==> config.mk <==
export PLATFORM = ihp-sg13g2
export DESIGN_NAME = cmd_frame_tx
export DESIGN_NICKNAME = d
export VERILOG_FILES = /design/src/rtl/cmd_frame_pkg.sv /design/src/rtl/frame_byte_ser.sv /design/src/rtl/cmd_frame_tx.sv
export SDC_FILE = /design/constraint.sdc
export NUM_CORES = 1
export LEC_CHECK = 0
export ABC_CLOCK_PERIOD_IN_PS = 1700
export CAP_MARGIN = 15
export CORE_ASPECT_RATIO = 1.5
export CORE_MARGIN = 18
export CORE_UTILIZATION = 40
export CTS_CLUSTER_SIZE = 6
export DETAILED_ROUTE_END_ITERATION = 7
export DONT_BUFFER_PORTS = 1
export PLACE_DENSITY = 0.64
export SLEW_MARGIN = 20
export SYNTH_ARGS = -nofsm -noshare
export SYNTH_HDL_FRONTEND = slang
export SYNTH_SLANG_ARGS = --single-unit
==> constraint.sdc <==
create_clock -name CLK -period 1.7 [get_ports CLK]
set_clock_uncertainty 0.2 [all_clocks]
set_input_delay 0.34 -clock CLK [delete_from_list [all_inputs] [get_ports CLK]]
set_output_delay 0.34 -clock CLK [all_outputs]
set_load 0.05 [all_outputs]
==> src/rtl/cmd_frame_pkg.sv <==
// Shared constants for the command framer: frame codes, command-type encodings,
// byte-serializer state encoding and the number of bytes in each frame type.
package cmd_frame_pkg;

    localparam logic [7:0] CODE_RF_WR   = 8'hAA;
    localparam logic [7:0] CODE_RF_RD   = 8'hBB;
    localparam logic [7:0] CODE_ALU_OP  = 8'hCC;
    localparam logic [7:0] CODE_ALU_NOP = 8'hDD;

    typedef enum logic [1:0] {
        CMD_RF_WR   = 2'd0,
        CMD_RF_RD   = 2'd1,
        CMD_ALU_OP  = 2'd2,
        CMD_ALU_NOP = 2'd3
    } cmd_type_e;

    typedef enum logic [2:0] {
        ST_IDLE   = 3'd0,
        ST_START  = 3'd1,
        ST_DATA   = 3'd2,
        ST_PARITY = 3'd3,
        ST_STOP   = 3'd4,
        ST_NEXT   = 3'd5
    } ser_state_e;

    localparam logic [2:0] NBYTES_RF_WR   = 3'd3;
    localparam logic [2:0] NBYTES_RF_RD   = 3'd2;
    localparam logic [2:0] NBYTES_ALU_OP  = 3'd4;
    localparam logic [2:0] NBYTES_ALU_NOP = 3'd2;

    function automatic logic [2:0] byte_count(input cmd_type_e t);
        logic [2:0] n;
        case (t)
            CMD_RF_WR:  n = NBYTES_RF_WR;
            CMD_RF_RD:  n = NBYTES_RF_RD;
            CMD_ALU_OP: n = NBYTES_ALU_OP;
            default:    n = NBYTES_ALU_NOP;
        endcase
        return n;
    endfunction

endpackage

==> src/rtl/frame_byte_ser.sv <==
// Single-byte UART serializer: start bit, data LSB first, optional parity, stop.
// Build option CMD_FRAME_TWO_STOP_EN stretches the stop bit to two bit periods.
//
// state     | meaning
// ST_IDLE   | line high, waiting for i_load
// ST_START  | start bit (0)
// ST_DATA   | data bit r_bit of r_byte
// ST_PARITY | parity bit over r_byte
// ST_STOP   | stop bit(s) (1); exit reloads the next byte or returns to idle
// ST_NEXT   | byte-select decision, folded into the STOP exit, never occupied
module frame_byte_ser #(
    parameter int width = 8
) (
    input  logic             CLK,
    input  logic             Reset,
    input  logic             i_load,
    input  logic [width-1:0] i_byte,
    input  logic             i_more,
    input  logic [width-1:0] i_next_byte,
    input  logic             i_par_en,
    input  logic             i_par_odd,
    input  logic [4:0]       i_prescale,
    output logic             o_tx,
    output logic             o_byte_end
);
    import cmd_frame_pkg::*;

    localparam int BIT_W = $clog2(width);
    localparam logic [BIT_W-1:0] LAST_BIT = BIT_W'(width - 1);

    ser_state_e       r_state;
    logic [4:0]       r_cnt;
    logic [BIT_W-1:0] r_bit;
    logic [width-1:0] r_byte;
    logic             r_tx;
    logic [4:0]       w_pmax;
    logic             w_tick;
    logic             w_stop_last;
    logic [BIT_W-1:0] w_bit_nxt;
    logic             w_parity;

    assign w_pmax    = (i_prescale == 5'd0) ? 5'd0 : i_prescale - 5'd1;
    assign w_tick    = (r_cnt == w_pmax);
    assign w_bit_nxt = r_bit + BIT_W'(1);
    assign w_parity  = i_par_odd ? ~^r_byte : ^r_byte;

`ifdef CMD_FRAME_TWO_STOP_EN
    // Marks the second half of a two-period stop; cleared whenever STOP is left.
    logic r_stop2;
    always_ff @(posedge CLK) begin
        if (Reset || r_state != ST_STOP)
            r_stop2 <= 1'b0;
        else if (w_tick)
            r_stop2 <= 1'b1;
    end
    assign w_stop_last = r_stop2;
`else
    assign w_stop_last = 1'b1;
`endif

    assign o_byte_end = (r_state == ST_STOP) && w_tick && w_stop_last;
    assign o_tx       = r_tx;

    always_ff @(posedge CLK) begin
        if (Reset) begin
            r_state <= ST_IDLE;
            r_cnt   <= '0;
            r_bit   <= '0;
            r_byte  <= '0;
            r_tx    <= 1'b1;
        end else begin
            r_cnt <= (r_state == ST_IDLE || w_tick) ? 5'd0 : r_cnt + 5'd1;
            case (r_state)
                ST_IDLE: if (i_load) begin
                    r_state <= ST_START;
                    r_byte  <= i_byte;
                    r_tx    <= 1'b0;
                end
                ST_START: if (w_tick) begin
                    r_state <= ST_DATA;
                    r_bit   <= '0;
                    r_tx    <= r_byte[0];
                end
                ST_DATA: if (w_tick) begin
                    if (r_bit != LAST_BIT) begin
                        r_bit <= w_bit_nxt;
                        r_tx  <= r_byte[w_bit_nxt];
                    end else if (i_par_en) begin
                        r_state <= ST_PARITY;
                        r_tx    <= w_parity;
                    end else begin
                        r_state <= ST_STOP;
                        r_tx    <= 1'b1;
                    end
                end
                ST_PARITY: if (w_tick) begin
                    r_state <= ST_STOP;
                    r_tx    <= 1'b1;
                end
                ST_STOP: if (o_byte_end) begin
                    if (i_more) begin
                        r_state <= ST_START;
                        r_byte  <= i_next_byte;
                        r_tx    <= 1'b0;
                    end else begin
                        r_state <= ST_IDLE;
                        r_tx    <= 1'b1;
                    end
                end
                default: begin
                    r_state <= ST_IDLE;
                    r_tx    <= 1'b1;
                end
            endcase
        end
    end

endmodule

==> src/rtl/cmd_frame_tx.sv <==
// Host-side command framer: one command per handshake, framed as 0xAA/0xBB/0xCC/0xDD
// byte sequences and sent as back-to-back UART characters. CMD_FRAME_TWO_STOP_EN selects two stop bits.
module cmd_frame_tx #(
    parameter int width = 8,
    parameter int depth = 16
) (
    input  logic                     CLK,
    input  logic                     Reset,
    input  logic                     cmd_valid,
    output logic                     cmd_ready,
    input  logic [1:0]               cmd_type,
    input  logic [$clog2(depth)-1:0] cmd_addr,
    input  logic [width-1:0]         cmd_data_a,
    input  logic [width-1:0]         cmd_data_b,
    input  logic [3:0]               cmd_fun,
    input  logic                     Parity_EN,
    input  logic                     Parity_type,
    input  logic [4:0]               Prescale,
    output logic                     Tx_serial,
    output logic                     Busy,
    output logic                     frame_done
);
    import cmd_frame_pkg::*;

    localparam int AW = $clog2(depth);

    function automatic logic [width-1:0] frame_byte(
        input cmd_type_e        t,
        input logic [1:0]       idx,
        input logic [AW-1:0]    addr,
        input logic [width-1:0] a,
        input logic [width-1:0] b,
        input logic [3:0]       fun
    );
        logic [width-1:0] v;
        v = '0;
        case (t)
            CMD_RF_WR: case (idx)
                2'd0:    v = width'(CODE_RF_WR);
                2'd1:    v = width'(addr);
                2'd2:    v = a;
                default: v = '0;
            endcase
            CMD_RF_RD: case (idx)
                2'd0:    v = width'(CODE_RF_RD);
                2'd1:    v = width'(addr);
                default: v = '0;
            endcase
            CMD_ALU_OP: case (idx)
                2'd0:    v = width'(CODE_ALU_OP);
                2'd1:    v = a;
                2'd2:    v = b;
                default: v = width'(fun);
            endcase
            default: case (idx)
                2'd0:    v = width'(CODE_ALU_NOP);
                2'd1:    v = width'(fun);
                default: v = '0;
            endcase
        endcase
        return v;
    endfunction

    cmd_type_e        r_type;
    logic [AW-1:0]    r_addr;
    logic [width-1:0] r_data_a;
    logic [width-1:0] r_data_b;
    logic [3:0]       r_fun;
    logic             r_par_en;
    logic             r_par_odd;
    logic [4:0]       r_prescale;
    logic [2:0]       r_nbytes;
    logic [1:0]       r_byte_idx;
    logic             r_busy;
    logic             r_ready;
    logic             r_done;
    logic             w_accept;
    logic             w_last_byte;
    logic             w_byte_end;
    logic             w_tx;
    logic [1:0]       w_idx_nxt;
    logic [width-1:0] w_first_byte;
    logic [width-1:0] w_next_byte;

    assign w_accept     = cmd_valid && r_ready;
    assign w_idx_nxt    = r_byte_idx + 2'd1;
    assign w_last_byte  = (({1'b0, r_byte_idx} + 3'd1) == r_nbytes);
    // The first byte is loaded on the accept edge, before the fields are latched.
    assign w_first_byte = frame_byte(cmd_type_e'(cmd_type), 2'd0, cmd_addr, cmd_data_a, cmd_data_b, cmd_fun);
    assign w_next_byte  = frame_byte(r_type, w_idx_nxt, r_addr, r_data_a, r_data_b, r_fun);

    frame_byte_ser #(
        .width(width)
    ) u_ser (
        .CLK         (CLK),
        .Reset       (Reset),
        .i_load      (w_accept),
        .i_byte      (w_first_byte),
        .i_more      (!w_last_byte),
        .i_next_byte (w_next_byte),
        .i_par_en    (r_par_en),
        .i_par_odd   (r_par_odd),
        .i_prescale  (r_prescale),
        .o_tx        (w_tx),
        .o_byte_end  (w_byte_end)
    );

    always_ff @(posedge CLK) begin
        if (Reset) begin
            r_type     <= CMD_RF_WR;
            r_addr     <= '0;
            r_data_a   <= '0;
            r_data_b   <= '0;
            r_fun      <= '0;
            r_par_en   <= 1'b0;
            r_par_odd  <= 1'b0;
            r_prescale <= '0;
            r_nbytes   <= NBYTES_RF_RD;
            r_byte_idx <= '0;
            r_busy     <= 1'b0;
            r_ready    <= 1'b1;
            r_done     <= 1'b0;
        end else begin
            r_done <= 1'b0;
            if (w_accept) begin
                r_type     <= cmd_type_e'(cmd_type);
                r_addr     <= cmd_addr;
                r_data_a   <= cmd_data_a;
                r_data_b   <= cmd_data_b;
                r_fun      <= cmd_fun;
                r_par_en   <= Parity_EN;
                r_par_odd  <= Parity_type;
                r_prescale <= Prescale;
                r_nbytes   <= byte_count(cmd_type_e'(cmd_type));
                r_byte_idx <= '0;
                r_busy     <= 1'b1;
                r_ready    <= 1'b0;
            end else if (r_busy && w_byte_end) begin
                if (w_last_byte) begin
                    r_busy  <= 1'b0;
                    r_ready <= 1'b1;
                    r_done  <= 1'b1;
                end else begin
                    r_byte_idx <= w_idx_nxt;
                end
            end
        end
    end

    assign cmd_ready  = r_ready;
    assign Busy       = r_busy;
    assign frame_done = r_done;
    assign Tx_serial  = w_tx;

endmodule

==> ihp-sg13g2_excerpts/config.mk <==
# Excerpt of ihp-sg13g2/config.mk
# The design's config.mk overrides what is set with ?=.
export DONT_USE_CELLS += \
sg13g2_lgcp_1 \
sg13g2_sighold \
sg13g2_slgcp_1 \
sg13g2_dfrbp_2
export IO_PLACER_V ?= Metal2
export IO_PLACER_H ?= Metal3
export CORE_MARGIN ?= 17.5
export PLACE_DENSITY ?= 0.65
export MIN_ROUTING_LAYER    ?= Metal2
export MAX_ROUTING_LAYER    ?= Metal5
==> ihp-sg13g2_excerpts/tech.lef <==
# Excerpt of ihp-sg13g2/lef/sg13g2_tech.lef
LAYER Metal2
  TYPE ROUTING ;
  DIRECTION VERTICAL ;
  PITCH 0.48 ;
  WIDTH 0.20 ;
END Metal2
LAYER Metal3
  TYPE ROUTING ;
  DIRECTION HORIZONTAL ;
  PITCH 0.42 ;
  WIDTH 0.20 ;
END Metal3
LAYER Metal4
  TYPE ROUTING ;
  DIRECTION VERTICAL ;
  PITCH 0.48 ;
  WIDTH 0.20 ;
END Metal4
LAYER Metal5
  TYPE ROUTING ;
  DIRECTION HORIZONTAL ;
  PITCH 0.42 ;
  WIDTH 0.20 ;
END Metal5
# Excerpt of ihp-sg13g2/lef/sg13g2_stdcell.lef
SITE CoreSite
  CLASS CORE ;
  SIZE 0.48 BY 3.78 ;
END CoreSite
==> ihp-sg13g2_excerpts/setRC.tcl <==
# Excerpt of ihp-sg13g2/setRC.tcl
# kohm/um and pF/um, for estimates until the routed wires are extracted.
set_layer_rc -layer Metal2 -resistance 2.53519E-03 -capacitance 1.69121E-04
set_layer_rc -layer Metal3 -resistance 1.54329E-03 -capacitance 1.82832E-04
set_layer_rc -layer Metal4 -resistance 6.31424E-04 -capacitance 1.66454E-04
set_layer_rc -layer Metal5 -resistance 6.84051E-04 -capacitance 8.57431E-05
set_wire_rc -signal -resistance 2.07259E-03 -capacitance 1.73072E-04
set_wire_rc -clock -resistance 2.48603E-03 -capacitance 1.44812E-04
==> ihp-sg13g2_excerpts/cells.lib <==
/* Parts of the Liberty data used for synthesis and timing (excerpt, values as in the source).
   Cells: for some kinds of gate, the type with the most instances after synthesis (run 1). Some
   cells of the worst setup path after synthesis (run 1) are included. Some of that path's arcs have
   their delay table, in full. Where several tables fit an arc's edges, the slowest sets its delay;
   tables that set no delay on this path are left out. Other cells, attributes and tables are
   omitted. */
/* ihp-sg13g2/lib/sg13g2_stdcell_typ_1p20V_25C.lib */
library (sg13g2_stdcell_typ_1p20V_25C) {
  delay_model : table_lookup;
  capacitive_load_unit (1,pf);
  leakage_power_unit : "1pW";
  time_unit : "1ns";
  voltage_unit : "1V";
  input_threshold_pct_fall : 50;
  input_threshold_pct_rise : 50;
  nom_temperature : 25;
  nom_voltage : 1.2;
  output_threshold_pct_fall : 50;
  output_threshold_pct_rise : 50;
  slew_lower_threshold_pct_fall : 20;
  slew_lower_threshold_pct_rise : 20;
  slew_upper_threshold_pct_fall : 80;
  slew_upper_threshold_pct_rise : 80;
  operating_conditions (sg13g2_stdcell_typ_1p20V_25C) {
    process : 1;
    temperature : 25;
    voltage : 1.2;
  }
  lu_table_template (TIMING_DELAY_7x7ds1) {
    variable_1 : input_net_transition;
    variable_2 : total_output_net_capacitance;
  }
  cell (sg13g2_a21oi_1) {
    area : 9.072;
    cell_leakage_power : 114.477;
    pin (Y) {
      direction : "output";
      function : "!((A1*A2)+B1)";
    }
    pin (A1) {
      direction : "input";
      capacitance : 0.00301392;
    }
    pin (A2) {
      direction : "input";
      capacitance : 0.00304949;
    }
    pin (B1) {
      direction : "input";
      capacitance : 0.00287829;
    }
  }
  cell (sg13g2_and2_2) {
    area : 10.8864;
    pin (X) {
      direction : "output";
      function : "(A*B)";
      timing () {
        related_pin : "B";
        timing_sense : positive_unate;
        timing_type : combinational;
        cell_rise (TIMING_DELAY_7x7ds1) {
          index_1 ("0.0186, 0.0966, 0.174, 0.3294, 0.6408, 1.263, 2.5074");
          index_2 ("0.001, 0.0468, 0.078, 0.1296, 0.216, 0.36, 0.6");
          values ( \
            "0.0863817, 0.164218, 0.208246, 0.280281, 0.400073, 0.599395, 0.931629", \
            "0.119986, 0.198528, 0.24261, 0.314469, 0.434329, 0.633674, 0.965843", \
            "0.144608, 0.224905, 0.269037, 0.341002, 0.460875, 0.660283, 0.993076", \
            "0.181627, 0.265615, 0.309697, 0.381248, 0.500942, 0.700111, 1.03208", \
            "0.235511, 0.327055, 0.370792, 0.442369, 0.561368, 0.760781, 1.09274", \
            "0.307934, 0.414085, 0.460001, 0.531162, 0.650285, 0.849322, 1.18049", \
            "0.403586, 0.532255, 0.582371, 0.656539, 0.775702, 0.97391, 1.30546" \
          );
        }
      }
    }
    pin (A) {
      direction : "input";
      capacitance : 0.00253864;
    }
    pin (B) {
      direction : "input";
      capacitance : 0.00255322;
    }
  }
  cell (sg13g2_buf_1) {
    area : 7.2576;
    cell_leakage_power : 110.317;
    pin (X) {
      direction : "output";
      function : "A";
    }
    pin (A) {
      direction : "input";
      capacitance : 0.00226339;
    }
  }
  cell (sg13g2_dfrbpq_1) {
    area : 48.9888;
    cell_leakage_power : 510.516;
    pin (Q) {
      direction : "output";
      function : "IQ";
    }
    pin (CLK) {
      direction : "input";
      capacitance : 0.00276968;
    }
    pin (D) {
      direction : "input";
      capacitance : 0.00141962;
    }
    pin (RESET_B) {
      direction : "input";
      capacitance : 0.00508666;
    }
    ff (IQ,IQN) {
      clear : "RESET_B'";
      clocked_on : "CLK";
      next_state : "D";
    }
  }
  cell (sg13g2_mux2_1) {
    area : 18.144;
    pin (X) {
      direction : "output";
      function : "(!S*A0)+(S*A1)";
      timing () {
        related_pin : "S";
        timing_sense : negative_unate;
        timing_type : combinational;
        when : "(A0 * !A1)";
        cell_rise (TIMING_DELAY_7x7ds1) {
          index_1 ("0.0186, 0.0966, 0.174, 0.3294, 0.6408, 1.263, 2.5074");
          index_2 ("0.001, 0.0234, 0.039, 0.0648, 0.108, 0.18, 0.3");
          values ( \
            "0.115562, 0.184804, 0.228487, 0.300162, 0.420002, 0.619189, 0.950864", \
            "0.148863, 0.218209, 0.261906, 0.333675, 0.453421, 0.652689, 0.984593", \
            "0.169573, 0.238893, 0.282511, 0.354227, 0.473924, 0.673092, 1.00505", \
            "0.198968, 0.268352, 0.312032, 0.383808, 0.503451, 0.702602, 1.03451", \
            "0.239616, 0.309238, 0.352924, 0.424786, 0.544443, 0.743686, 1.07545", \
            "0.291374, 0.361519, 0.405289, 0.477068, 0.596893, 0.796155, 1.12786", \
            "0.354329, 0.426147, 0.46997, 0.541779, 0.661602, 0.861093, 1.19323" \
          );
        }
      }
    }
    pin (A0) {
      direction : "input";
      capacitance : 0.00278055;
    }
    pin (A1) {
      direction : "input";
      capacitance : 0.00288461;
    }
    pin (S) {
      direction : "input";
      capacitance : 0.00505031;
    }
  }
  cell (sg13g2_nand2_1) {
    area : 7.2576;
    cell_leakage_power : 81.2456;
    pin (Y) {
      direction : "output";
      function : "!(A*B)";
    }
    pin (A) {
      direction : "input";
      capacitance : 0.00288593;
    }
    pin (B) {
      direction : "input";
      capacitance : 0.00297812;
    }
  }
  cell (sg13g2_nor3_1) {
    area : 9.072;
    cell_leakage_power : 95.0841;
    pin (Y) {
      direction : "output";
      function : "!(A+B+C)";
    }
    pin (A) {
      direction : "input";
      capacitance : 0.00301098;
    }
    pin (B) {
      direction : "input";
      capacitance : 0.00302226;
    }
    pin (C) {
      direction : "input";
      capacitance : 0.00289876;
    }
  }
}
; ---- Yosys cells after proc, flatten, opt, wreduce, memory -nomap -nowiden
; Index checks and enable logic that the tools add are counted.
[totals]
ramBits = 0
mem_count = 0
wordCells = 114
inputBits = 36
romBits = 0
register_bits = 61
latch_bits = 0
out_inout_bits = 4
[classes]
mux = 43
add_sub_neg = 5
n_shift = 0
bitwise_logic = 2
eq_ne = 21
multipliers = 0
magnitude_cmp = 1
reduce_logical = 24
div_mod_pow = 0
[op_table]
columns = operator, n
row1 = 8-bit one-hot mux with 3 select lines, 3
row2 = 8-bit one-hot mux with 2 select lines, 3
row3 = 3-bit 2-to-1 mux, 10
row4 = 8-bit 2-to-1 mux, 3
row5 = 7-bit one-hot mux with 3 select lines, 1
row6 = 1-bit 2-to-1 mux, 17
row7 = 3-bit one-hot mux with 5 select lines, 1
row8 = 3-bit one-hot mux with 2 select lines, 2
row9 = 2-bit by 1-bit inequality test with 1-bit output (second input constant), 5
row10 = 4-bit AND reduction, 2
row11 = 2-bit nonzero test, 4
row12 = 8-bit XNOR reduction, 1
row13 = 8-bit parity, 1
row14 = 2-bit by 1-bit == test with 1-bit output (second input constant), 3
row15 = 2-bit == test (second input constant), 3
row16 = 3-bit by 2-bit == test with 1-bit output (second input constant), 2
row17 = 2-bit logical NOT, 3
row18 = 2-bit inequality test (second input constant), 3
row19 = 6-bit AND reduction, 1
row20 = 5-bit by 1-bit adder with 5-bit output (second input constant), 1
row21 = 5-bit == test, 1
row22 = 5-bit logical NOT, 1
row23 = 5-bit 2-to-1 mux, 1
row24 = 1-bit one-hot mux with 5 select lines, 1
row25 = 18 further kinds, 23

; ---- Depth between registers and ports, before layout
; Gate-level depths: netlist (run 1).
[depth]
ltp_word = 7
depth_mapped = 11
ltp_nobuf = 7

; ---- Cells and area by module
; From an unflattened synthesis (run 1), not the netlist that was laid out.
[hier_totals]
cells_unflattened = 464
area_unflattened_um2 = 6868.8
[by_module_without_submodules]
columns = module, seq_area_each_um2, area_per_inst_um2, instances, cells_per_inst
row1 = cmd_frame_tx, 2008.5, 4123.9, 1, 269
row2 = frame_byte_ser, 979.8, 2745.0, 1, 195

; ---- Worst setup path before layout (run 1)
; No wires, ideal clock.
[synth_timing]
path_type = register to register
start = register r_prescale[1]
end = register u_ser.r_byte[0]
synth_period_minus_slack_ps = 1584
slack_ps = 116
path_stages_with_launch = 12
setup_ps = 118
path_buffers = 4
required_time_ps = 1382
arrival_ps = 1266
path_cell_list = dfrbpq_1 > or2_1 > buf_4 > a21o_1 > o21ai_1 > and4_1 > buf_8 > and2_2 > buf_8 > a22oi_1 > buf_4 > mux2_1
[synth_between]
elab_chain_cells = 6
elab_cells_between_ends = 7
cone_classes = add/sub (1) / eq/ne (2) / mux (1) / reduce/logical (3)
[synth_lines]
columns = element, line_no
row1 = start: declaration, cmd_frame_tx.sv:71  ; logic [4:0] r_prescale;
row2 = start signal: assignment, cmd_frame_tx.sv:133  ; r_prescale <= Prescale;
row3 = 5-bit by 1-bit subtractor with 5-bit output or 5-bit logical NOT (tied branches), frame_byte_ser.sv:42  ; assign w_pmax = (i_prescale == 5'd0) ? 5'd0 : i_prescale - 5'd1;
row4 = 5-bit 2-to-1 mux *, frame_byte_ser.sv:42
row5 = 5-bit == test *, frame_byte_ser.sv:43  ; assign w_tick = (r_cnt == w_pmax);
row6 = 1-bit logical AND *, frame_byte_ser.sv:61  ; assign o_byte_end = (r_state == ST_STOP) && w_tick && w_stop_last;
row7 = 2-bit inequality test (no source line) *, --
row8 = 4-bit AND reduction (no source line) *, --
row9 = end signal: assignment, frame_byte_ser.sv:76  ; r_byte <= i_byte;
row10 = end signal: assignment, frame_byte_ser.sv:103  ; r_byte <= i_next_byte;
row11 = end: declaration, frame_byte_ser.sv:34  ; logic [width-1:0] r_byte;
; Mark *: on every way between the ends. The rest lies on a longest branch, timed or not.
; A chain may end at the register's enable or synchronous reset.

; ---- Worst setup path in the final report (run 1)
[layout_timing]
start = register r_prescale[0]
end = register u_ser.r_byte[7]
; The elaborated chain is that of the path after synthesis.

; ---- The excerpt's cells in the synthesized netlist (run 1)
[synth_cell_usage]
columns = cell, n, total_area_um2
row1 = nand2_1, 76, 551.6
row2 = dfrbpq_1, 61, 2988.3
row3 = a21oi_1, 50, 453.6
row4 = buf_1, 30, 217.7
row5 = nor3_1, 27, 244.9
row6 = mux2_1, 13, 235.9
row7 = and2_2, 1, 10.9
row8 = other types (24), 186, 1875.6
row9 = total, 444, 6578.5

; ---- Worst setup path after synthesis (run 1), arc by arc
; No wires, ideal clock.
[synth_launch]
path_type = register to register
launch_clock_arrival_ns = 0.0000
[synth_arcs]
columns = cell, pins, edge_in_out, input_slew_ns, fanout, load_cap_pF, cell_delay_ns
row1 = dfrbpq_1, CLK to Q, rise to fall, 0.0000, 6, 0.0188, 0.1889
row2 = or2_1, B to X, fall to fall, 0.0656, 1, 0.0036, 0.1127
row3 = buf_4, A to X, fall to fall, 0.0304, 4, 0.0118, 0.0756
row4 = a21o_1, B1 to X, fall to fall, 0.0246, 1, 0.0033, 0.0992
row5 = o21ai_1, A1 to Y, fall to rise, 0.0288, 1, 0.0024, 0.0801
row6 = and4_1, A to X, rise to rise, 0.0628, 1, 0.0087, 0.1595
row7 = buf_8, A to X, rise to rise, 0.0609, 5, 0.0173, 0.0828
row8 = and2_2, B to X, rise to rise, 0.0242, 1, 0.0087, 0.1019
row9 = buf_8, A to X, rise to rise, 0.0375, 9, 0.0304, 0.0766
row10 = a22oi_1, B2 to Y, rise to fall, 0.0294, 1, 0.0036, 0.0490
row11 = buf_4, A to X, fall to fall, 0.0629, 8, 0.0400, 0.1110
row12 = mux2_1, S to X, fall to rise, 0.0459, 1, 0.0014, 0.1285
[synth_capture]
arrival_ns = 1.2657
required_time_ns = 1.3819
slack_ns = 0.1162

==> results.sh, run 1 <==
export IMPL_viasPerCell=5.91
export IMPL_fmax_mhz=609
export IMPL_violations="fanout limit"
export IMPL_start_util_pct=40.8
export IMPL_setup_violations=0
export IMPL_ioPinCount=40
export IMPL_fillers=933
export IMPL_cp_cell_sequence="or2_1 -> a21o_1 -> o21ai_1 -> and4_2 -> and2_2 -> a22oi_1 -> buf_4 -> mux2_1"
export IMPL_antenna_found_initial=0
export IMPL_dieArea_um2=27200
export IMPL_leakage_nw=534
export IMPL_area_growth_synth_to_final_pct=27.4
export IMPL_ys_seq_elements=61
export IMPL_cts_tree="done"
export IMPL_internal_power_mw=3.74
export IMPL_end_kind="register"
export IMPL_cpPeakStageDelay_ps=230
export IMPL_arrival_ps=1620
export IMPL_min_period_over_period_pct=96.6
export IMPL_hold_viol=0
export IMPL_drv_fanout=1
export IMPL_combPwrFrac_pct=11.2
export IMPL_hpwlAfterDp_um=9540
export IMPL_ys_types=31
export IMPL_slowest_stage="and4_2"
export IMPL_wirelength_um=13500
export IMPL_grt_total_usage_pct=6.91
export IMPL_dr_first_iter_drc_count=219
export IMPL_taps=0
export IMPL_cts_sinks=61
export IMPL_grt_pass1_vias=3166
export IMPL_holdCritStartpoint="Reset"
export IMPL_r2r_slack_ps=60
export IMPL_cp_start_kind="register"
export IMPL_post_place_ws_ps=38.1
export IMPL_cp_required_ps=1670
export IMPL_path_class="register to register"
export IMPL_portBuffers=0
export IMPL_cts_root_buf="buf_8"
export IMPL_fp_dieW_um=141
export IMPL_sw_frac_of_total_pct=18.9
export IMPL_postRouteAntennaNets=0
export IMPL_clkPwrFrac_pct=42.0
export IMPL_yosys_top_cells_area="dfrbpq_1 45%, nand2_1 8.4%, a21oi_1 6.9%, nor3_1 3.7%, mux2_1 3.6%"
export IMPL_synth_flop_cell="dfrbpq_1"
export IMPL_seqPwrFrac_pct=46.8
export IMPL_crit_fanout=8
export IMPL_grt_pass1_wl_um=20500
export IMPL_max_cap_violations=0
export IMPL_path_clk_slew_ps=30
export IMPL_wire_per_inst_um=23.8
export IMPL_nNetsFinal=601
export IMPL_insertion_delay_ps=290
export IMPL_synth_top_area_cell="dfrbpq_1"
export IMPL_hold_depth=2
export IMPL_synthTopCellsByCount="76 x nand2_1, 61 x dfrbpq_1, 50 x a21oi_1, 30 x buf_1, 27 x nor3_1"
export IMPL_synth_top_area_share_pct=45.4
export IMPL_synth_most_common_cell="nand2_1"
export IMPL_holdPathEnd="u_ser.r_state[0]"
export IMPL_dr_pass1_iters=5
export IMPL_antenna_cells=0
export IMPL_core_um2=16100
export IMPL_hold_path_class="primary input to register"
export IMPL_timing_rr_end="u_ser.r_byte[7]"
export IMPL_synth_seq_area_share_pct=45.4
export IMPL_outcome="finished, violations left"
export IMPL_place_congestion=0.481
export IMPL_overflow=0
export IMPL_cts_buffers=17
export IMPL_reg2reg_depth=8
export IMPL_final_min_clock_period_ps=1640
export IMPL_ys_warn_count=1
export IMPL_max_slew_worst_pin_slew_ps=330
export IMPL_post_route_util_pct=51.9
export IMPL_route_detailed_drc=0
export IMPL_syn_area_um2=6580
export IMPL_grt_max_degree=44
export IMPL_fin_ws_ps=58.2
export IMPL_synthCells=444
export IMPL_ir_worst_vdd_mv=14.7
export IMPL_pwr_density_cell_nw_per_um2=551
export IMPL_slew_violations=0
export IMPL_h_tree_depth=4
export IMPL_relSlewSlack_pct=86.8
export IMPL_fp_dieH_um=193
export IMPL_avgSynthCellArea_um2=14.8
export IMPL_r2r_start="r_prescale[0]"
export IMPL_vias=3347
export IMPL_cts_buffer_depth=2
export IMPL_drive_gt1_share_pct=5.30
export IMPL_row_count=41
export IMPL_p_sw_uw=871
cells in the final DEF (no fill, tap or decap), types with 16 or more instances in the layout:
cell type / n
nor3_1: 27
buf_16: 16
a21oi_1: 50
dlygate4sd3_1: 36
inv_1: 21
nand2_1: 76
o21ai_1: 23
buf_1: 44
nor2_1: 23
tiehi: 61
dfrbpq_1: 58
how the worst max path moves through the flow:
| stage | start | to | slack (ps) | depth (start not counted) |
|---|---|---|---|---|
| after global routing | r_prescale[3] | u_ser.r_cnt[0] | -40 | 9 |
| after detailed placement | r_prescale[1] | u_ser.r_byte[7] | 40 | 8 |
| after floorplan | r_prescale[1] | u_ser.r_byte[0] | 120 | 11 |
| after CTS | r_prescale[1] | u_ser.r_byte[7] | 20 | 8 |
| after global placement | r_prescale[1] | u_ser.r_byte[7] | 90 | 8 |
| final | r_prescale[0] | u_ser.r_byte[7] | 60 | 8 |
through the flow:
stage                     std cells  setup TNS [ps]  area (um2)  total power, mW  hold slack, ps
after floorplan                 504               0        7010             2.55            75.5
after global placement          496               0        6900             2.59            85.5
after detailed placement        496               0        6900             2.60            93.0
after CTS                       551               0        8240             4.61            1.49
after global routing            566            -140        8380             4.77            1.78
final                           566               0        8380             4.62            10.5
worst max-delay path: cells and delay by family (launching register included):
family	cells	cell delay, ps
simple gates	3	530
buf+inv	1	130
compound gates	3	310
mux	1	150
flops	1	210
power by group through the flow:
stage	sequential, mW	clock [mW]	combinational, mW
finish	2.16	1.94	0.518
global route	2.17	2.03	0.567
floorplan	2.14	0	0.411
detailed placement	2.18	0	0.422
global placement	2.17	0	0.413
CTS	2.16	1.96	0.488
registers in the layout, indices dropped and copies added, names as in the netlist, 4 cells and up:
name / cells
u_ser.r_byte: 8
r_addr: 4
u_ser.r_cnt: 5
r_data_a: 8
r_data_b: 8
r_prescale: 5
r_fun: 4
layer usage:
metal | wire (um) | GRT usage [%] | share of wire (%)
Metal2 | 8140 | 21.0 | 60
Metal3 | 4700 | 8.26 | 35
Metal4 | 619 | 0.0866 | 4.6
Metal5 | 0 | 0 | 0
what timing repair did:
item,in CTS,in global routing
setup endpoints to repair,0,21
gates resized for setup,0,7
hold buffers,35,1
setup buffers,0,7
hold endpoints to repair,43,1
cell type report:
type | instances | area [um2] | area share (%)
sequential | 61 | 2990 | 35.7
tie | 61 | 443 | 5.28
clock inverter | 3 | 16.3 | 0.195
clock buffer | 17 | 749 | 8.94
timing repair buffer | 84 | 954 | 11.4
inverter | 18 | 98.0 | 1.17
multi-input combinational | 322 | 3120 | 37.3
kinds of logic (layout without fill, tap and decap cells):
kind of cell | Yosys count | after routing | share of synthesized area, %
DFF | 61 | 61 | 45.4
xor gates and xnor gates | 20 | 20 | 4.41
other | 1 | 61 | 0.110
buffers and inverters | 60 | 122 | 7.06
muxes | 13 | 13 | 3.59
AOI/OAI and AO/OA | 100 | 100 | 15.2
and+or+nand+nor | 189 | 189 | 24.2
Power figures use the tool's default switching activity.
==> inputs of run 2 (changes only) <==
--- a/config.mk
+++ b/config.mk
@@ -8,7 +8,6 @@
 export ABC_CLOCK_PERIOD_IN_PS = 1700
 export CAP_MARGIN = 15
 export CORE_ASPECT_RATIO = 1.5
-export CORE_MARGIN = 18
 export CORE_UTILIZATION = 40
 export CTS_CLUSTER_SIZE = 6
 export DETAILED_ROUTE_END_ITERATION = 7
==> run 2 against run 1 <==
The flow still finishes with violations (fanout limit); routed wire length shrank 0.70%; total power barely moved; fmax is 2.4% higher; design area is essentially flat; via count is 0.75% lower; die area fell by 1.2%; first-iteration DRC count rose by 26%; global-route usage up 0.17 points; utilization about the same.
==> results.sh, run 2 (synthesis results as in run 1) <==
export IMPL_outcome="finished, violations left"
export IMPL_violations="fanout limit"
export IMPL_crit_fanout=5
export IMPL_max_cap_violations=0
export IMPL_relSlewSlack_pct=87.5
export IMPL_path_class="register to register"
export IMPL_arrival_ps=1580
export IMPL_cp_depth=7
export IMPL_sw_frac_of_total_pct=18.8
export IMPL_dieArea_um2=26800
export IMPL_overflow=0
export IMPL_wl_metal3_um=4590
export IMPL_max_slew_worst_pin_slew_ps=313
export IMPL_setup_violations=0
export IMPL_fp_dieW_um=140
export IMPL_vias=3322
export IMPL_wire_per_inst_um=23.7
export IMPL_taps=0
export IMPL_reg2reg_depth=7
export IMPL_timing_setup_tns_ps=0
export IMPL_dp_cells=494
export IMPL_worst_path_most_repeated_cell="a21o_1"
export IMPL_cts_root_buf="buf_8"
export IMPL_final_cells=563
export IMPL_grt_max_degree=43
export IMPL_cp_required_ps=1670
export IMPL_nNetsFinal=598
export IMPL_critical_path_top_delay_family="compound AO/OA/AOI/OAI gates"
export IMPL_clkPwrFrac_pct=41.9
export IMPL_route_detailed_drc=0
export IMPL_cp_cell_sequence="or2_1 -> a21o_1 -> o21ai_1 -> and4_2 -> nand3b_1 -> a221oi_1 -> a21o_1"
export IMPL_multi_input_area_um2=3130
export IMPL_p_sw_uw=867
export IMPL_internal_power_mw=3.74
export IMPL_slowest_stage="and4_2"
export IMPL_antenna_cells=0
export IMPL_power_mw=4.61
export IMPL_portBuffers=0
export IMPL_pwr_density_cell_nw_per_um2=551
export IMPL_dr_wl_metal4_um=770
export IMPL_hpwlAfterDp_um=9520
export IMPL_core_um2=16100
export IMPL_h_tree_depth=4
export IMPL_layout_common_cells="75 x nand2_1, 61 x tiehi, 58 x dfrbpq_1"
export IMPL_ir_worst_vdd_mv=7.49
export IMPL_dr_pass1_iters=4
export IMPL_drive_gt1_share_pct=5.86
export IMPL_antenna_found_initial=0
export IMPL_fmax_mhz=624
export IMPL_wl_metal2_um=7970
export IMPL_critPathBufInv=0
export IMPL_final_common_cell="nand2_1"
export IMPL_start_util_pct=40.8
export IMPL_dr_first_iter_drc_count=276
export IMPL_min_period_over_period_pct=94.3
export IMPL_row_count=41
export IMPL_seqPwrFrac_pct=46.9
export IMPL_area_growth_synth_to_final_pct=27.3
export IMPL_regArea_um2=2990
export IMPL_leakage_nw=534
export IMPL_cts_sinks=61
export IMPL_postRouteAntennaNets=0
export IMPL_cts_buffer_depth=2
export IMPL_end_kind="register"
export IMPL_path_clk_slew_ps=30
export IMPL_cts_buffers=17
export IMPL_hold_depth=2
export IMPL_place_congestion=0.479
export IMPL_fp_dieH_um=192
export IMPL_top_regs="r_data_a (8), r_data_b (8), u_ser.r_byte (8)"
export IMPL_combPwrFrac_pct=11.2
export IMPL_holdWs_ps=19.8
export IMPL_cp_start_kind="register"
export IMPL_insertion_delay_ps=290
export IMPL_cts_tree="done"
export IMPL_final_min_clock_period_ps=1600
export IMPL_grt_pass1_vias=3215
export IMPL_hold_viol=0
export IMPL_slew_violations=0
export IMPL_hold_path_class="primary input to register"
export IMPL_rsz0062_at_grt="no"
export IMPL_grt_pass1_wl_um=21000
export IMPL_grt_total_usage_pct=7.08
export IMPL_drv_fanout=1
export IMPL_post_route_util_pct=51.9
export IMPL_fillers=920
export IMPL_cpPeakStageDelay_ps=220
export IMPL_wirelength_um=13400
export IMPL_ioPinCount=40
export IMPL_viasPerCell=5.90
## run 2: changes by cell type in the layout (fill, tap and decap cells not counted)
cell,change
buf_4,-1
buf_8,+1
nand2_1,-1
nand2_2,+1
buf_1,-5
buf_2,+2
## run 2: metal layers
layer	up-vias	share of wire [%]	GRT usage, %
Metal5	-	0.21	0
Metal4	2	5.8	0.367
Metal3	94	34	8.59
Metal2	1490	60	21.0
Metal1	1736	-	-
## run 2: through the flow
stage               worst slack, ps  area [um2]
floorplan                       116        7010
global placement               88.2        6880
detailed placement             19.3        6880
CTS                            9.39        8220
global route                   8.80        8370
finish                         96.2        8370
## run 2: cell type report
type | count | share of cell area [%]
inverters | 18 | 1.17
multi-input cells | 322 | 37.4
repair buffers | 81 | 11.3
clock buffers | 17 | 8.95
tie cells | 61 | 5.29
flip-flops and latches | 61 | 35.8
clock inverters | 3 | 0.195
## run 2: repair_timing
item,in CTS,in global routing
pin swaps,0,6
resized for setup,1,8
endpoints found under the setup margin,7,17
cloned,0,0
endpoints found under the hold margin,42,2
hold buffers,35,1
setup buffers,0,7
## run 2: power by group through the flow
stage	Sequential [mW]	Clock (mW)	Combinational (mW)
floorplan	2.14	0	0.411
global placement	2.17	0	0.414
detailed placement	2.17	0	0.428
CTS	2.16	1.97	0.495
global route	2.17	2.02	0.571
finish	2.16	1.93	0.518
## run 2: path summary, 6_finish.rpt
path,start,slack [ps],end
max,r_prescale[0],100,u_ser.r_state[2]
min,Reset,20,u_ser.r_byte[4]
max reg2reg,r_prescale[0],100,u_ser.r_state[2]
min reg2reg,r_addr[3],90,r_addr[3]
==> inputs of run 3 (changes only) <==
--- a/config.mk
+++ b/config.mk
@@ -13,7 +13,8 @@
 export DETAILED_ROUTE_END_ITERATION = 7
 export DONT_BUFFER_PORTS = 1
 export PLACE_DENSITY = 0.64
-export SLEW_MARGIN = 20
+export SLEW_MARGIN = 0
 export SYNTH_ARGS = -nofsm -noshare
 export SYNTH_HDL_FRONTEND = slang
+export SYNTH_HIERARCHICAL = 1
 export SYNTH_SLANG_ARGS = --single-unit
==> run 3 against run 2 <==
Die area grew 3.5%; largest power group unchanged; flip-flop and latch count is the same; non-clock buffer count up 18; global-route usage decreased by 0.39 points; hold slack got worse by 13 ps; the flow still finishes with violations (fanout limit); utilization up 0.73 points.
==> results.sh, run 3 <==
export IMPL_ir_worst_vdd_mv=6.08
export IMPL_postRouteAntennaNets=0
export IMPL_place_congestion=0.484
export IMPL_p_sw_uw=872
export IMPL_synth_flop_cell="dfrbpq_1"
export IMPL_dr_first_iter_drc_count=221
export IMPL_ys_seq_elements=61
export IMPL_cp_required_ps=1680
export IMPL_timing_rr_end="r_byte_idx[1]"
export IMPL_row_count=42
export IMPL_post_route_cell_area_um2=8900
export IMPL_nNetsFinal=651
export IMPL_grt_total_usage_pct=6.69
export IMPL_core_um2=16900
export IMPL_route_detailed_drc=0
export IMPL_fillers=991
export IMPL_ys_warn_count=4
export IMPL_combPwrFrac_pct=11.5
export IMPL_insertion_delay_ps=300
export IMPL_synthCells=464
export IMPL_drv_fanout=1
export IMPL_synth_most_common_cell="nand2_1"
export IMPL_dieArea_um2=27800
export IMPL_grt_pass1_wl_um=20800
export IMPL_antenna_found_initial=0
export IMPL_cts_buffer_depth=2
export IMPL_drive_gt1_share_pct=6.01
export IMPL_ioPinCount=40
export IMPL_fmax_mhz=598
export IMPL_sw_frac_of_total_pct=18.9
export IMPL_arrival_ps=1650
export IMPL_synthTopCellsByCount="96 x nand2_1, 61 x a21oi_1, 61 x dfrbpq_1, 24 x nor2b_1"
export IMPL_end_kind="register"
export IMPL_layout_common_cells="96 x nand2_1, 63 x tiehi, 61 x a21oi_1"
export IMPL_hold_viol=0
export IMPL_final_common_cell="nand2_1"
export IMPL_synth_top_area_cell="dfrbpq_1"
export IMPL_area_growth_synth_to_final_pct=29.6
export IMPL_taps=0
export IMPL_violations="fanout limit"
export IMPL_antenna_cells=0
export IMPL_reg2reg_depth=9
export IMPL_wire_per_inst_um=21.9
export IMPL_top_regs="r_data_a (8), r_data_b (8), u_ser/r_byte (8)"
export IMPL_setup_violations=0
export IMPL_relSlewSlack_pct=88.8
export IMPL_final_min_clock_period_ps=1670
export IMPL_min_period_over_period_pct=98.3
export IMPL_wirelength_um=13500
export IMPL_ys_types=36
export IMPL_fp_dieW_um=142
export IMPL_internal_power_mw=3.75
export IMPL_fp_dieH_um=196
export IMPL_r2r_slack_ps=30
export IMPL_start_util_pct=40.6
export IMPL_seqPwrFrac_pct=46.5
export IMPL_slew_violations=0
export IMPL_portBuffers=0
export IMPL_post_place_ws_ps=-41.5
export IMPL_regArea_um2=3000
export IMPL_cts_root_buf="buf_8"
export IMPL_hold_path_class="primary input to register"
export IMPL_pwr_density_cell_nw_per_um2=519
export IMPL_critPathLaunch="r_prescale[3]"
export IMPL_placed_area_um2=7390
export IMPL_cp_start_kind="register"
export IMPL_yosys_top_cells_area="dfrbpq_1 44%, nand2_1 10%, a21oi_1 8.1%, mux2_1 5.5%, nor2b_1 3.2%"
export IMPL_r2r_start="r_prescale[3]"
export IMPL_max_slew_worst_pin_slew_ps=280
export IMPL_multi_input_area_um2=3490
export IMPL_cts_sinks=61
export IMPL_cts_buffers=17
export IMPL_clkPwrFrac_pct=42.0
export IMPL_h_tree_depth=4
export IMPL_hpwlAfterDp_um=9810
export IMPL_synth_top_area_share_pct=43.5
export IMPL_viasPerCell=5.71
export IMPL_dr_pass1_iters=4
export IMPL_grt_max_degree=44
export IMPL_vias=3520
export IMPL_outcome="finished, violations left"
export IMPL_rsz0062_at_grt="yes"
export IMPL_max_cap_violations=0
export IMPL_cp_endpoint="r_byte_idx[1]"
export IMPL_fin_ws_ps=28.2
export IMPL_grt_pass1_vias=3369
export IMPL_cts_tree="done"
export IMPL_leakage_nw=551
export IMPL_synth_seq_area_share_pct=43.5
export IMPL_path_class="register to register"
export IMPL_syn_area_um2=6870
export IMPL_path_clk_slew_ps=30
export IMPL_crit_fanout=6
export IMPL_avgSynthCellArea_um2=14.8
export IMPL_overflow=0
==> run 3: cell count changes after synthesis, sizes merged, moves of 8 or more <==
| cell | delta |
|---|---|
| buf | -14 |
| nor2b | +10 |
| nand2b | +9 |
| a21oi | +12 |
| nor3 | -20 |
| nand2 | +19 |
| mux2 | +8 |
==> run 3: stage by stage <==
step / std cells / TNS [ps] / util [%] / hold slack, ps / power, mW
finish: 616 / 0 / 52.6 / 6.41 / 4.62
global route: 616 / -178 / 52.6 / 3.07 / 4.78
global placement: 545 / 0 / 43.7 / 87.2 / 2.59
detailed placement: 545 / -41.5 / 43.7 / 87.5 / 2.60
floorplan: 525 / 0 / - / 75.5 / 2.51
CTS: 601 / 0 / 51.7 / 5.26 / 4.63
==> run 3: critical path, stage by stage (launching register included) <==
cell and delay [ps]:
dfrbpq_2 210, nor4_2 220, o21ai_1 110, a22oi_1 110, nand3_1 130, nor2_2 130
nand3_1 100, a221oi_1 160, xnor2_1 140, nor2_1 40
==> run 3: per-layer routing <==
| layer | wire length, um | global-route usage, % |
|---|---|---|
| Metal5 | 0 | 0 |
| Metal4 | 627 | 0 |
| Metal3 | 4920 | 9.31 |
| Metal2 | 7950 | 18.3 |
==> run 3: cell families (layout without fill, tap and decap cells) <==
family / count (synthesis) / in the layout / synth area share [%]
AND/OR/NAND/NOR: 213 / 213 / 26.7
AO/OA/AOI/OAI: 108 / 108 / 15.4
flip-flops: 61 / 61 / 43.5
buffers and inverters: 44 / 135 / 5.47
multiplexers: 21 / 21 / 5.55
XOR/XNOR: 15 / 15 / 3.17
other: 2 / 63 / 0.211
==> run 3: cell type report <==
cell class,count,share of cell area (%)
Sequential cell,61,33.7
Tie cell,63,5.14
Inverter,16,0.999
Clock inverter,3,0.183
Clock buffer,17,8.42
Multi-Input combinational cell,357,39.3
Timing Repair Buffer,99,12.3
==> run 3: repair_timing <==
| item | 4_1_cts | 5_1_grt |
|---|---|---|
| endpoints found under the hold margin | 43 | 4 |
| pin swaps | 0 | 8 |
| setup buffers | 0 | 5 |
| setup endpoints to repair | 2 | 15 |
| hold buffers | 36 | 3 |
| gates resized for setup | 1 | 7 |
==> run 3: worst min path at each step <==
stage | startpoint | endpoint | slack [ps] | cells after the start
after global routing | cmd_valid | cmd_ready | 3 | 3
after global placement | r_addr[0] | r_addr[0] | 90 | 2
final | Reset | u_ser/r_bit[2] | 6 | 2
after detailed placement | r_addr[0] | r_addr[0] | 90 | 2
after floorplan | r_addr[0] | r_addr[0] | 80 | 2
after CTS | Reset | r_byte_idx[1] | 5 | 2
==> run 3: power groups by stage <==
stage | logic, mW | registers (mW) | clock network [mW]
after floorplan | 0.362 | 2.15 | 0
after global placement | 0.429 | 2.16 | 0
after detailed placement | 0.440 | 2.16 | 0
after CTS | 0.507 | 2.15 | 1.98
after global routing | 0.587 | 2.16 | 2.04
final | 0.531 | 2.15 | 1.94
